$ cat src/rtl/his_builder_fsm.sv
// Per-pixel coarse timestamp histogrammer: accumulates ACQ_NUM sweeps, then scans for each pixel's peak bin.
// Optional build macro PEAK_VALID_EN adds a one-cycle peakValid pulse alongside each new peakResult.
//
// state | meaning
// ACCUM | accepting interleaved samples into the per-pixel histograms
// SCAN  | walking bins 0..NBINS-1 for all pixels, then publishing peaks and returning to ACCUM
module his_builder_fsm #(
    parameter int NP                = 10,
    parameter int PIXEL_NUM_PER_RAM = 3,
    parameter int ACQ_NUM           = 2,
    parameter int BIN_BITS          = 4,
    parameter int CNT_W             = $clog2(ACQ_NUM + 1)
) (
    input  logic          clk,
    input  logic          res,
    input  logic          wrEn,
    input  logic [NP-1:0] data,
`ifdef PEAK_VALID_EN
    output logic          peakValid,
`endif
    output logic [NP-1:0] peakResult [PIXEL_NUM_PER_RAM]
);

    localparam int NBINS = 2 ** BIN_BITS;
    localparam int PTR_W = (PIXEL_NUM_PER_RAM > 1) ? $clog2(PIXEL_NUM_PER_RAM) : 1;
    localparam int ACQ_W = (ACQ_NUM > 1) ? $clog2(ACQ_NUM) : 1;
    localparam int SL_W  = BIN_BITS + 1;

    localparam logic [PTR_W-1:0] PTR_LAST = PTR_W'(PIXEL_NUM_PER_RAM - 1);
    localparam logic [ACQ_W-1:0] ACQ_LAST = ACQ_W'(ACQ_NUM - 1);
    localparam logic [CNT_W-1:0] CNT_MAX  = {CNT_W{1'b1}};

    typedef enum logic [1:0] {
        ACCUM = 2'b00,
        SCAN  = 2'b01
    } state_t;

    state_t state, stateNext;

    logic [PTR_W-1:0]    pixPtr;
    logic [ACQ_W-1:0]    acqCnt;
    logic [SL_W-1:0]     scanLeft;
    logic [CNT_W-1:0]    hist    [PIXEL_NUM_PER_RAM][NBINS];
    logic [CNT_W-1:0]    best    [PIXEL_NUM_PER_RAM];
    logic [BIN_BITS-1:0] bestIdx [PIXEL_NUM_PER_RAM];

    logic                accept;
    logic                ptrWrap;
    logic                acqLast;
    logic                scanDone;
    logic [BIN_BITS-1:0] binIn;
    logic [BIN_BITS-1:0] scanBin;

    assign accept   = (state == ACCUM) && wrEn;
    assign ptrWrap  = (pixPtr == PTR_LAST);
    assign acqLast  = (acqCnt == ACQ_LAST);
    assign scanDone = (scanLeft == '0);
    assign binIn    = data[NP-1 -: BIN_BITS];
    // scanLeft counts down from NBINS; the bin index climbs so ties resolve to the lower bin
    assign scanBin  = BIN_BITS'(SL_W'(NBINS) - scanLeft);

    always_ff @(posedge clk) begin
        if (res) state <= ACCUM;
        else     state <= stateNext;
    end

    always_comb begin
        stateNext = state;
        case (state)
            ACCUM:   if (accept && ptrWrap && acqLast) stateNext = SCAN;
            SCAN:    if (scanDone) stateNext = ACCUM;
            default: stateNext = ACCUM;
        endcase
    end

`ifdef PEAK_VALID_EN
    logic peakValidQ;
    assign peakValid = peakValidQ;
`endif

    always_ff @(posedge clk) begin
        if (res) begin
            pixPtr   <= '0;
            acqCnt   <= '0;
            scanLeft <= '0;
            for (int p = 0; p < PIXEL_NUM_PER_RAM; p++) begin
                for (int b = 0; b < NBINS; b++) hist[p][b] <= '0;
                best[p]       <= '0;
                bestIdx[p]    <= '0;
                peakResult[p] <= '0;
            end
`ifdef PEAK_VALID_EN
            peakValidQ <= 1'b0;
`endif
        end else begin
`ifdef PEAK_VALID_EN
            peakValidQ <= 1'b0;
`endif
            if (state == ACCUM) begin
                scanLeft <= SL_W'(NBINS);
                if (accept) begin
                    // zero is the no-photon marker: the slot is consumed but nothing is counted
                    if ((data != '0) && (hist[pixPtr][binIn] != CNT_MAX))
                        hist[pixPtr][binIn] <= hist[pixPtr][binIn] + 1'b1;
                    if (ptrWrap) begin
                        pixPtr <= '0;
                        acqCnt <= acqLast ? '0 : acqCnt + 1'b1;
                    end else begin
                        pixPtr <= pixPtr + 1'b1;
                    end
                end
            end else if (state == SCAN) begin
                if (!scanDone) begin
                    scanLeft <= scanLeft - 1'b1;
                    for (int p = 0; p < PIXEL_NUM_PER_RAM; p++) begin
                        if (hist[p][scanBin] > best[p]) begin
                            best[p]    <= hist[p][scanBin];
                            bestIdx[p] <= scanBin;
                        end
                        hist[p][scanBin] <= '0;
                    end
                end else begin
                    for (int p = 0; p < PIXEL_NUM_PER_RAM; p++) begin
                        peakResult[p] <= {bestIdx[p], {(NP-BIN_BITS){1'b0}}};
                        best[p]       <= '0;
                        bestIdx[p]    <= '0;
                    end
`ifdef PEAK_VALID_EN
                    peakValidQ <= 1'b1;
`endif
                end
            end
        end
    end

endmodule

$ cat config.mk
export PLATFORM = asap7
export DESIGN_NAME = his_builder_fsm
export DESIGN_NICKNAME = d
export VERILOG_FILES = /design/src/rtl/his_builder_fsm.sv
export SDC_FILE = /design/constraint.sdc
export NUM_CORES = 1
export LEC_CHECK = 0
export BUFFER_PORTS_ARGS = -buffer_cell BUFx2_ASAP7_75t_R
export CAP_MARGIN = 20
export CORE_MARGIN = 1
export CORE_UTILIZATION = 43
export CORNER = TC
export CTS_CLUSTER_SIZE = 40
export DETAILED_ROUTE_END_ITERATION = 16
export PLACE_DENSITY = 0.67
export REMOVE_ABC_BUFFERS = 1
export SLEW_MARGIN = 20
export SYNTH_ARGS = -nofsm -noshare
export SYNTH_HDL_FRONTEND = slang
export SYNTH_SLANG_ARGS = --single-unit
$ cat constraint.sdc
# times in ps, capacitances in fF
create_clock -name clk -period 735 [get_ports clk]
set_input_delay 147 -clock clk [delete_from_list [all_inputs] [get_ports clk]]
set_output_delay 147 -clock clk [all_outputs]
set_load 2 [all_outputs]
# After elaboration in Yosys (flattened, before gate mapping)
# Memory sizes are Yosys's and may differ from the RTL's. A register that Yosys moved wholly into a read port is not among the register bits.
# Index checks and enable logic that the tools add are counted.
[word_totals]
mem_count = 3
output_inout_bits = 30
ramBits = 114
regBits = 10
[classes]
n_bitwise = 112
order_cmp = 7
mux = 172
eq_ne = 6
n_addsub = 5
reduce_logical = 18
[memory_table]
columns = ["memory", "words", "word_bits", "read_ports", "rd_clocked_by_memory_dff", "wr", "line", "rtl"]
rows = [
  ["hist", 3, 32, 4, 1, 3, "43", "logic [CNT_W-1:0] hist [PIXEL_NUM_PER_RAM][NBINS];"],
  ["bestIdx", 3, 4, 3, 3, 3, "45", "logic [BIN_BITS-1:0] bestIdx [PIXEL_NUM_PER_RAM];"],
  ["best", 3, 2, 3, 0, 3, "44", "logic [CNT_W-1:0] best [PIXEL_NUM_PER_RAM];"],
]
[ops]
columns = ["op", "n"]
rows = [
  ["$mux 1", 130],
  ["$mux 32", 4],
  ["$or 1x1->1", 108],
  ["$mux 2", 22],
  ["$bmux 2 s4", 4],
  ["$reduce_or 32->1", 1],
  ["$mux 4", 6],
  ["$demux 2 s4", 2],
  ["$mux 5", 3],
  ["$ge 5x5->1 const B", 2],
  ["$lt 5x1->1 const B", 2],
  ["$not 4->5", 2],
  ["$reduce_bool 10->1", 1],
  ["$reduce_and 2->1", 4],
  ["$gt 2x2->1", 3],
  ["$logic_and 1x1->1", 6],
  ["$reduce_and 3->1", 2],
  ["$logic_not 5->1", 1],
  ["$sub 5x1->5 const B", 1],
  ["$add 2x1->2 const B", 2],
  ["$ne 2x1->1 const B", 2],
  ["$ne 2x2->1 const B", 2],
  ["$pmux 2 s2", 1],
  ["$sub 1x4->4 const A", 1],
  ["other kinds (7)", 8],
]

# Longest topological paths before layout
# Gate-level depths: netlist (run 1).
[depth]
depth_word = 14
mapped_depth = 12
depth_no_buf = 7

# Least setup slack after synthesis (run 1)
# No wires, ideal clock.
[synth_path]
kind = "input -> register"
startpoint = "input data[6]"
endpoint = "memory hist[3][3] in the netlist's numbering"
t_arrival_ps = 436.5
slack_ps = 277.1
required_time_ps = 713.6
path_stages = 11
n_path_buf = 4
path_cell_list = "BUFx6f -> INVx3 -> NAND2x1 -> BUFx2 -> OA33x2 -> AO21x1 -> AND4x2 -> BUFx6f -> NOR2x2 -> BUFx12f -> AOI22x1"
[synth_lines]
columns = ["element", "line", "rtl"]
rows = [
  ["start, declared", "17", "input logic [NP-1:0] data,"],
  ["end, declared", "43", ""],
]

==> results of run 1 <==
[routing by layer]
metal  up-vias  GRT usage  part of all wire
M2        6808      0.254              0.37
M4          68     0.0372              0.14
M7           -          0                 0
M6           0          0                 0
M1        4592          -                 -
M5           2     0.0154             0.014
M3         998      0.203              0.48
[layout make-up]
cell class | instances | area [um2]
inverters | 165 | 7.28
clock inverters | 6 | 0.583
flip-flops and latches | 169 | 49.3
well taps | 140 | 4.08
repair buffers | 40 | 3.32
fillers | 1818 | 200
multi-input cells | 894 | 90.6
clock buffers | 26 | 6.43
tie cells | 18 | 0.787
[state kept, by name, summed over array words and instances (netlist names), named ones only]
name and count:
best 6, peakResult 12, hist 128, pixPtr 2, state 1, bestIdx 12
acqCnt 1, scanLeft 5
[synthesized netlist by cell type, types with 2 or more instances]
master and instances:
OAI22x1 16, OA211x2 132, OA31x2 2, AND4x1 3
AO32x1 20, AND2x2 36, AO21x1 134, BUFx2 95
AND3x1 38, BUFx3 17, OR2x2 69, OR4x1 32
DFFHQNx1 169, XNOR2x2 5, BUFx4f 4, OA21x2 26
OR3x1 68, AOI22x1 64, NAND2x1 145, NOR2x1 69
BUFx12f 7, AO33x2 3, BUFx6f 7, AOI21x1 4
OA33x2 16, OR5x1 4, INVx1 163
[power groups by stage]
stage               logic [mW]  registers (mW)  clock network, mW
detailed placement      0.0813           0.290                  0
global placement        0.0810           0.290                  0
floorplan               0.0606           0.292                  0
global route            0.0855           0.280              0.313
finish                  0.0830           0.280              0.306
CTS                     0.0816           0.280              0.306
[path summary, 6_finish.rpt]
check / from / to / slack (ps) / depth (start not counted)
worst min register to register: best[0][5] / best[0][5] / 53 / 1
worst max-delay path: register / hist[1][24] / 171 / 8
worst max register to register: register / hist[1][24] / 171 / 8
worst min-delay path: best[0][5] / best[0][5] / 53 / 1
[worst max-delay path, delay by kind of cell, from the launching register on]
kind | cells | cell delay (ps)
buffers and inverters | 3 | 235
AND/OR/NAND/NOR | 1 | 36
AO/OA/AOI/OAI | 4 | 204
flip-flops | 1 | 51
[cell usage in the layout (no fill, tap or decap), types with 13 or more instances in the layout]
cell type and n:
OR2x2 69, AND2x2 36, AO21x1 134, BUFx2 24
DFFHQNx1 167, TIELOx1 18, AO32x1 20, AND3x1 38
NAND2x1 145, OA211x2 132, OA33x2 16, BUFx3 13
INVx1 162, OR3x1 68, OR4x1 32, OAI22x1 16
NOR2x1 69, AOI22x1 64, OA21x2 26, BUFx10 17
[logic make-up after synthesis]
family | after synthesis
buffers and inverters | 295
adder cells (fa/ha/maj) | 1
flip-flops | 169
AND/OR/NAND/NOR | 468
other | 1
AO/OA/AOI/OAI | 420
XOR/XNOR | 5
[per-stage QoR]
stage,hold slack (ps),util,setup WS (ps)
after floorplan,50.3,-,-428
after global placement,52.0,0.429,176
after detailed placement,51.6,0.429,172
after CTS,52.9,0.448,187
after global routing,53.7,0.448,157
final,53.3,0.448,171
==> impl_metrics.env, run 1 <==
export IMPL_ys_types=38
export IMPL_critPathRequiredTime_ps=806
export IMPL_min_period_ps=564
export IMPL_die_w_um=21.2
export IMPL_maxSlewViolCount=0
export IMPL_layout_nets=1318
export IMPL_clkPwrFrac=0.457
export IMPL_vias_per_cell=8.55
export IMPL_arrival_ps=635
export IMPL_finalSetupTns_ps=0
export IMPL_p_leak_nw=164
export IMPL_drtIter0Drc=462
export IMPL_wl_per_cell_um=2.75
export IMPL_die_area_um2=451
export IMPL_routed_wl_m4_um=560
export IMPL_ys_warn_count=2
export IMPL_syn_instance_count=1359
export IMPL_clk_pin_slew_ps=18
export IMPL_avgSynthCellArea_um2=0.117
export IMPL_ys_seq_area_frac=0.310
export IMPL_ys_seq_elements=169
export IMPL_grt_pass1_wl_um=5940
export IMPL_power_frac_seq=0.419
export IMPL_hold_buffers=0
export IMPL_placed_area_um2=155
export IMPL_synth_xor_area_frac=0.00505
export IMPL_n_antenna_cell=0
export IMPL_grt_max_degree=114
export IMPL_crit_type="register to register"
export IMPL_cts_tree="built"
export IMPL_p_per_area_mw_per_mm2=4110
export IMPL_clock_latency_ps=88
export IMPL_synth_top_flop_cell="DFFHQNx1"
export IMPL_cts_buffer_depth=2
export IMPL_design_area_um2=162
export IMPL_crit_chain="BUFx3, INVx1, OA211x2, OA33x2, AO21x1, AND4x1, INVx2, AO32x1"
export IMPL_synth_compound_area_share=0.301
export IMPL_track_usage=0.105
export IMPL_fin_skew_ps=6.36
export IMPL_synth_top_area_frac=0.310
export IMPL_hold_viol_final=0
export IMPL_crit_fanout=49
export IMPL_worstMarginPinSlew_ps=214
export IMPL_max_freq_mhz=1770
export IMPL_numCtsBuffers=17
export IMPL_cts_sinks=169
export IMPL_num_rows=70
export IMPL_synth_adder_area_share=0.000826
export IMPL_period_share=0.767
export IMPL_root_buffer="BUFx4"
export IMPL_wirelength_um=4010
export IMPL_core_area_um2=362
export IMPL_startpoint_type="register"
export IMPL_drc=0
export IMPL_wl_m3_um=1910
export IMPL_synth_simple_area_share=0.263
export IMPL_h_tree_depth=4
export IMPL_internal_power_uw=488
export IMPL_final_antenna_net_count=0
export IMPL_dp_hpwl_um=2650
export IMPL_syn_area_um2=159
export IMPL_cp_end_kind="register"
export IMPL_power_total_uw=668
export IMPL_combPwrFrac=0.124
export IMPL_relSlewSlack=0.330
export IMPL_cts_post_setup_buffers_inserted=0
export IMPL_layout_cells_non_filler=1458
export IMPL_synth_comb_area_leader="compound AO/OA/AOI/OAI gates"
export IMPL_rsz0062_at_grt="no"
export IMPL_outcome="complete, no violations"
export IMPL_io_pins=43
export IMPL_first_pass_iters=4
export IMPL_p_sw_frac=0.270
export IMPL_setup_violations=0
export IMPL_cts_resized=0
export IMPL_place_gp_congestion=0.600
export IMPL_grt_pass1_vias=10500
export IMPL_synth_top_area_cell="DFFHQNx1"
export IMPL_area_growth_pct=2.20
export IMPL_dp_cells=1426
export IMPL_drive_gt1_frac=0.281
export IMPL_initial_core_util=0.439
export IMPL_hp_class="register to register"
export IMPL_slowest_delay_ps=96
export IMPL_portBuffers=24
export IMPL_cpMaxStageDelayCell="INVx1"
export IMPL_async_reset_ff_frac=0
export IMPL_synthTopCellsByArea="DFFHQNx1 31%, OA211x2 9.7%, NAND2x1 8.0%"
export IMPL_p_sw_uw=180
export IMPL_vias=12500
export IMPL_overflow=0
export IMPL_max_cap_viol_count=0
export IMPL_die_height_um=21.2
export IMPL_vdd_drop_max_mv=1.63
export IMPL_wl_m2_um=1490
No activity file was read; power rests on OpenSTA's default activity.
==> run 2, diff against run 1 <==
- clock period: 735 -> 535 ps (I/O delays scaled with it)
==> impl_metrics.env, run 2 (same netlist as run 1, synthesis figures left out) <==
export IMPL_dp_hpwl_um=2730
export IMPL_final_cell_mix="167 x DFFHQNx1, 162 x INVx1, 145 x NAND2x1"
export IMPL_power_total_uw=875
export IMPL_layout_cells_non_filler=1465
export IMPL_finalSetupTns_ps=0
export IMPL_fin_skew_ps=6.65
export IMPL_min_period_ps=515
export IMPL_setup_violations=0
export IMPL_drive_gt1_frac=0.285
export IMPL_area_growth_pct=2.46
export IMPL_io_pins=43
export IMPL_final_antenna_net_count=0
export IMPL_startpoint_type="register"
export IMPL_h_tree_depth=4
export IMPL_wl_m3_um=1890
export IMPL_die_area_um2=451
export IMPL_wl_m2_um=1490
export IMPL_hold_slack_ps=52.4
export IMPL_root_buffer="BUFx4"
export IMPL_cts_tree="built"
export IMPL_num_rows=70
export IMPL_wirelength_um=4020
export IMPL_maxSlewViolCount=0
export IMPL_initial_core_util=0.439
export IMPL_grt_pass1_wl_um=5960
export IMPL_hold_viol_final=0
export IMPL_portBuffers=24
export IMPL_cts_sinks=169
export IMPL_fin_ws_ps=19.5
export IMPL_drtIter0Drc=433
export IMPL_clk_pin_slew_ps=18
export IMPL_overflow=0
export IMPL_top_regs="hist: 128 flops, bestIdx: 12 flops, peakResult: 12 flops"
export IMPL_critPathTopFamily="buffers and inverters"
export IMPL_largest_register_ffs=128
export IMPL_track_usage=0.105
export IMPL_worstMarginPinSlew_ps=186
export IMPL_relSlewSlack=0.419
export IMPL_crit_fanout=80
export IMPL_largest_register="hist"
export IMPL_core_area_um2=362
export IMPL_hp_class="register to register"
export IMPL_p_per_area_mw_per_mm2=5370
export IMPL_n_antenna_cell=0
export IMPL_drc=0
export IMPL_routed_wl_m4_um=586
export IMPL_cts_resized=0
export IMPL_vias=12300
export IMPL_vias_per_cell=8.36
export IMPL_grt_max_degree=81
export IMPL_numCtsBuffers=17
export IMPL_cts_post_setup_buffers_inserted=0
export IMPL_cp_end_kind="register"
export IMPL_max_cap_viol_count=0
export IMPL_cts_buffer_depth=2
export IMPL_arrival_ps=584
export IMPL_vdd_drop_max_mv=2.46
export IMPL_clock_latency_ps=88
export IMPL_crit_chain="BUFx6f, NAND2x1, OA211x2, OA33x2, AO21x1, AND4x1, BUFx24, NOR2x2, BUFx6f, AOI22x1"
export IMPL_p_leak_nw=165
export IMPL_slowest_delay_ps=74
export IMPL_hold_buffers=0
export IMPL_crit_top_cell="BUFx6f"
export IMPL_layout_nets=1326
export IMPL_final_common_cell="DFFHQNx1"
export IMPL_period_share=0.963
export IMPL_grt_pass1_vias=10500
export IMPL_outcome="complete, no violations"
export IMPL_first_pass_iters=4
export IMPL_crit_type="register to register"
export IMPL_die_w_um=21.2
export IMPL_post_place_ws_ps=26.4
export IMPL_wl_per_cell_um=2.75
export IMPL_rsz0062_at_grt="no"
export IMPL_die_height_um=21.2
export IMPL_critPathRequiredTime_ps=603
export IMPL_max_freq_mhz=1940
export IMPL_cp_num_buf_inv=3
export IMPL_dp_cells=1434
export IMPL_place_gp_congestion=0.598
export IMPL_cpMaxStageDelayCell="DFFHQNx3"
-- run 2: cell types whose count changed in the layout (fill, tap and decap cells not counted) --
cell,before,now
BUFx10,17,18
INVx6,2,1
BUFx6f,3,11
BUFx24,6,4
BUFx3,13,12
INVx5,2,1
INVx3,3,5
BUFx2,24,25
-- run 2: power by group --
part	switching [mW]	internal, mW	leakage [nW]
Sequential	0.00378	0.379	37.1
Combinational	0.0880	0.0348	119
Clock	0.153	0.216	8.72
-- run 2: worst paths after layout --
path                                 start         end  slack (ps)  depth (start not counted)
worst min-delay path            best[0][5]  best[0][5]          52                          1
worst max-delay path              register  hist[1][7]          20                         10
worst max register to register    register  hist[1][7]          20                         10
worst min register to register  best[0][5]  best[0][5]          52                          1
-- run 2: area by class of cell --
class,instances,area (um2)
fillers,1847,199
well taps,140,4.08
multi-input cells,894,90.6
clock buffers,25,5.39
flip-flops and latches,169,49.3
tie cells,18,0.787
clock inverters,6,0.510
inverters,165,7.28
repair buffers,48,4.84
-- run 2: layer usage --
layer / track usage / share of wire
M7: 0 / 0
M6: 0 / 0
M3: 0.205 / 0.47
M4: 0.0427 / 0.15
M5: 0.0144 / 0.013
M2: 0.249 / 0.37
-- run 2: metrics by stage --
step	area (um2)	utilization
floorplan	148	-
global placement	157	0.433
detailed placement	157	0.433
CTS	163	0.449
global route	163	0.449
finish	163	0.449
==> run 3, diff against run 2 <==
- CORE_UTILIZATION: 43 -> 42
- PLACE_DENSITY: 0.67 -> 0.66
==> impl_metrics.env, run 3 (same netlist as run 1, synthesis figures left out) <==
export IMPL_hold_viol_final=0
export IMPL_cts_sinks=169
export IMPL_overflow=0
export IMPL_largest_register_ffs=128
export IMPL_portBuffers=24
export IMPL_cts_resized=0
export IMPL_cts_buffer_depth=2
export IMPL_n_antenna_cell=0
export IMPL_p_leak_nw=169
export IMPL_vias=12600
export IMPL_root_buffer="BUFx4"
export IMPL_wl_per_cell_um=2.81
export IMPL_cts_post_setup_buffers_inserted=0
export IMPL_area_growth_pct=3.81
export IMPL_crit_type="register to register"
export IMPL_critPathRequiredTime_ps=608
export IMPL_ff2ff_path_depth=9
export IMPL_io_pins=43
export IMPL_fin_skew_ps=6.79
export IMPL_drtIter0Drc=421
export IMPL_track_usage=0.108
export IMPL_die_w_um=21.5
export IMPL_hold_depth=2
export IMPL_numCtsBuffers=17
export IMPL_place_gp_congestion=0.619
export IMPL_top_regs="hist: 128 flops, bestIdx: 12 flops, peakResult: 12 flops"
export IMPL_core_area_um2=372
export IMPL_grt_max_degree=129
export IMPL_crit_fanout=128
export IMPL_setup_violations=0
export IMPL_h_tree_depth=4
export IMPL_num_rows=71
export IMPL_min_period_ps=486
export IMPL_clk_pin_slew_ps=18
export IMPL_max_cap_viol_count=0
export IMPL_worstMarginPinSlew_ps=189
export IMPL_vias_per_cell=8.52
export IMPL_arrival_ps=559
export IMPL_grt_pass1_vias=10700
export IMPL_hold_slack_ps=52.4
export IMPL_startpoint_type="register"
export IMPL_dp_hpwl_um=2830
export IMPL_layout_nets=1335
export IMPL_rsz0062_at_grt="no"
export IMPL_final_common_cell="DFFHQNx1"
export IMPL_initial_core_util=0.428
export IMPL_die_area_um2=460
export IMPL_grt_pass1_wl_um=6140
export IMPL_power_total_uw=935
export IMPL_dp_cells=1445
export IMPL_hold_buffers=0
export IMPL_drive_gt1_frac=0.290
export IMPL_outcome="complete, no violations"
export IMPL_drc=0
export IMPL_wirelength_um=4160
export IMPL_design_area_um2=165
export IMPL_period_share=0.908
export IMPL_final_cell_mix="167 x DFFHQNx1, 162 x INVx1, 145 x NAND2x1"
export IMPL_first_pass_iters=4
export IMPL_cts_tree="built"
export IMPL_clock_latency_ps=89
export IMPL_vdd_drop_max_mv=1.89
export IMPL_layout_cells_non_filler=1477
export IMPL_final_antenna_net_count=0
export IMPL_finalSetupTns_ps=0
export IMPL_die_height_um=21.5
export IMPL_r2r_slack_ps=49
export IMPL_largest_register="hist"
export IMPL_cp_end_kind="register"
export IMPL_relSlewSlack=0.411
export IMPL_placed_area_um2=158
export IMPL_p_per_area_mw_per_mm2=5670
export IMPL_max_freq_mhz=2060
export IMPL_maxSlewViolCount=0
export IMPL_hp_class="primary input to register"
[run 3: cell count changes in the layout (fill, tap and decap cells not counted), sizes merged]
| cell | before | now |
|---|---|---|
| BUF | 73 | 84 |
| CKINVDC | 0 | 1 |
| INV | 171 | 169 |
[run 3: final cells by class]
type                    count  area, um2
well taps                 142       4.14
clock buffers              27       6.59
flip-flops and latches    169       49.3
inverters                 165       7.28
multi-input cells         894       90.6
tie cells                  18      0.787
repair buffers             57       5.51
fillers                  1829        207
clock inverters             5      0.729
[run 3: metrics by stage]
step	setup WS [ps]	util
floorplan	-628	-
global placement	55.4	0.424
detailed placement	50.3	0.424
CTS	67.4	0.444
global route	46.7	0.444
finish	49.5	0.444
[run 3: power breakdown]
group / switching [mW] / internal [mW] / total (mW)
Sequential: 0.00404 / 0.379 / 0.383
Clock: 0.159 / 0.269 / 0.428
Combinational: 0.0896 / 0.0340 / 0.124
[run 3: metal layers]
layer / vias up / track usage / wire (um)
M7: - / 0 / 0
M6: 0 / 0 / 1
M5: 2 / 0.0181 / 54
M4: 60 / 0.0338 / 577
M3: 980 / 0.212 / 1990
M2: 6913 / 0.260 / 1530
M1: 4626 / - / -
[run 3: worst max-delay path, cell delays in order, from the launching register on]
cell	delay, ps
DFFHQNx3	73
BUFx24	39
NAND2x1	37
OA211x2	33
OA33x2	27
AO21x1	22
AND4x2	47
BUFx6f	43
OR2x2	43
AO32x1	24
[run 3: path summary, 6_finish.rpt]
| kind | start | endpoint |
|---|---|---|
| worst max-delay path | register | hist[1][22] |
| worst min-delay path | res | scanLeft[4] |
| worst max register to register | register | hist[1][22] |
| worst min register to register | hist[3][7] | hist[3][7] |
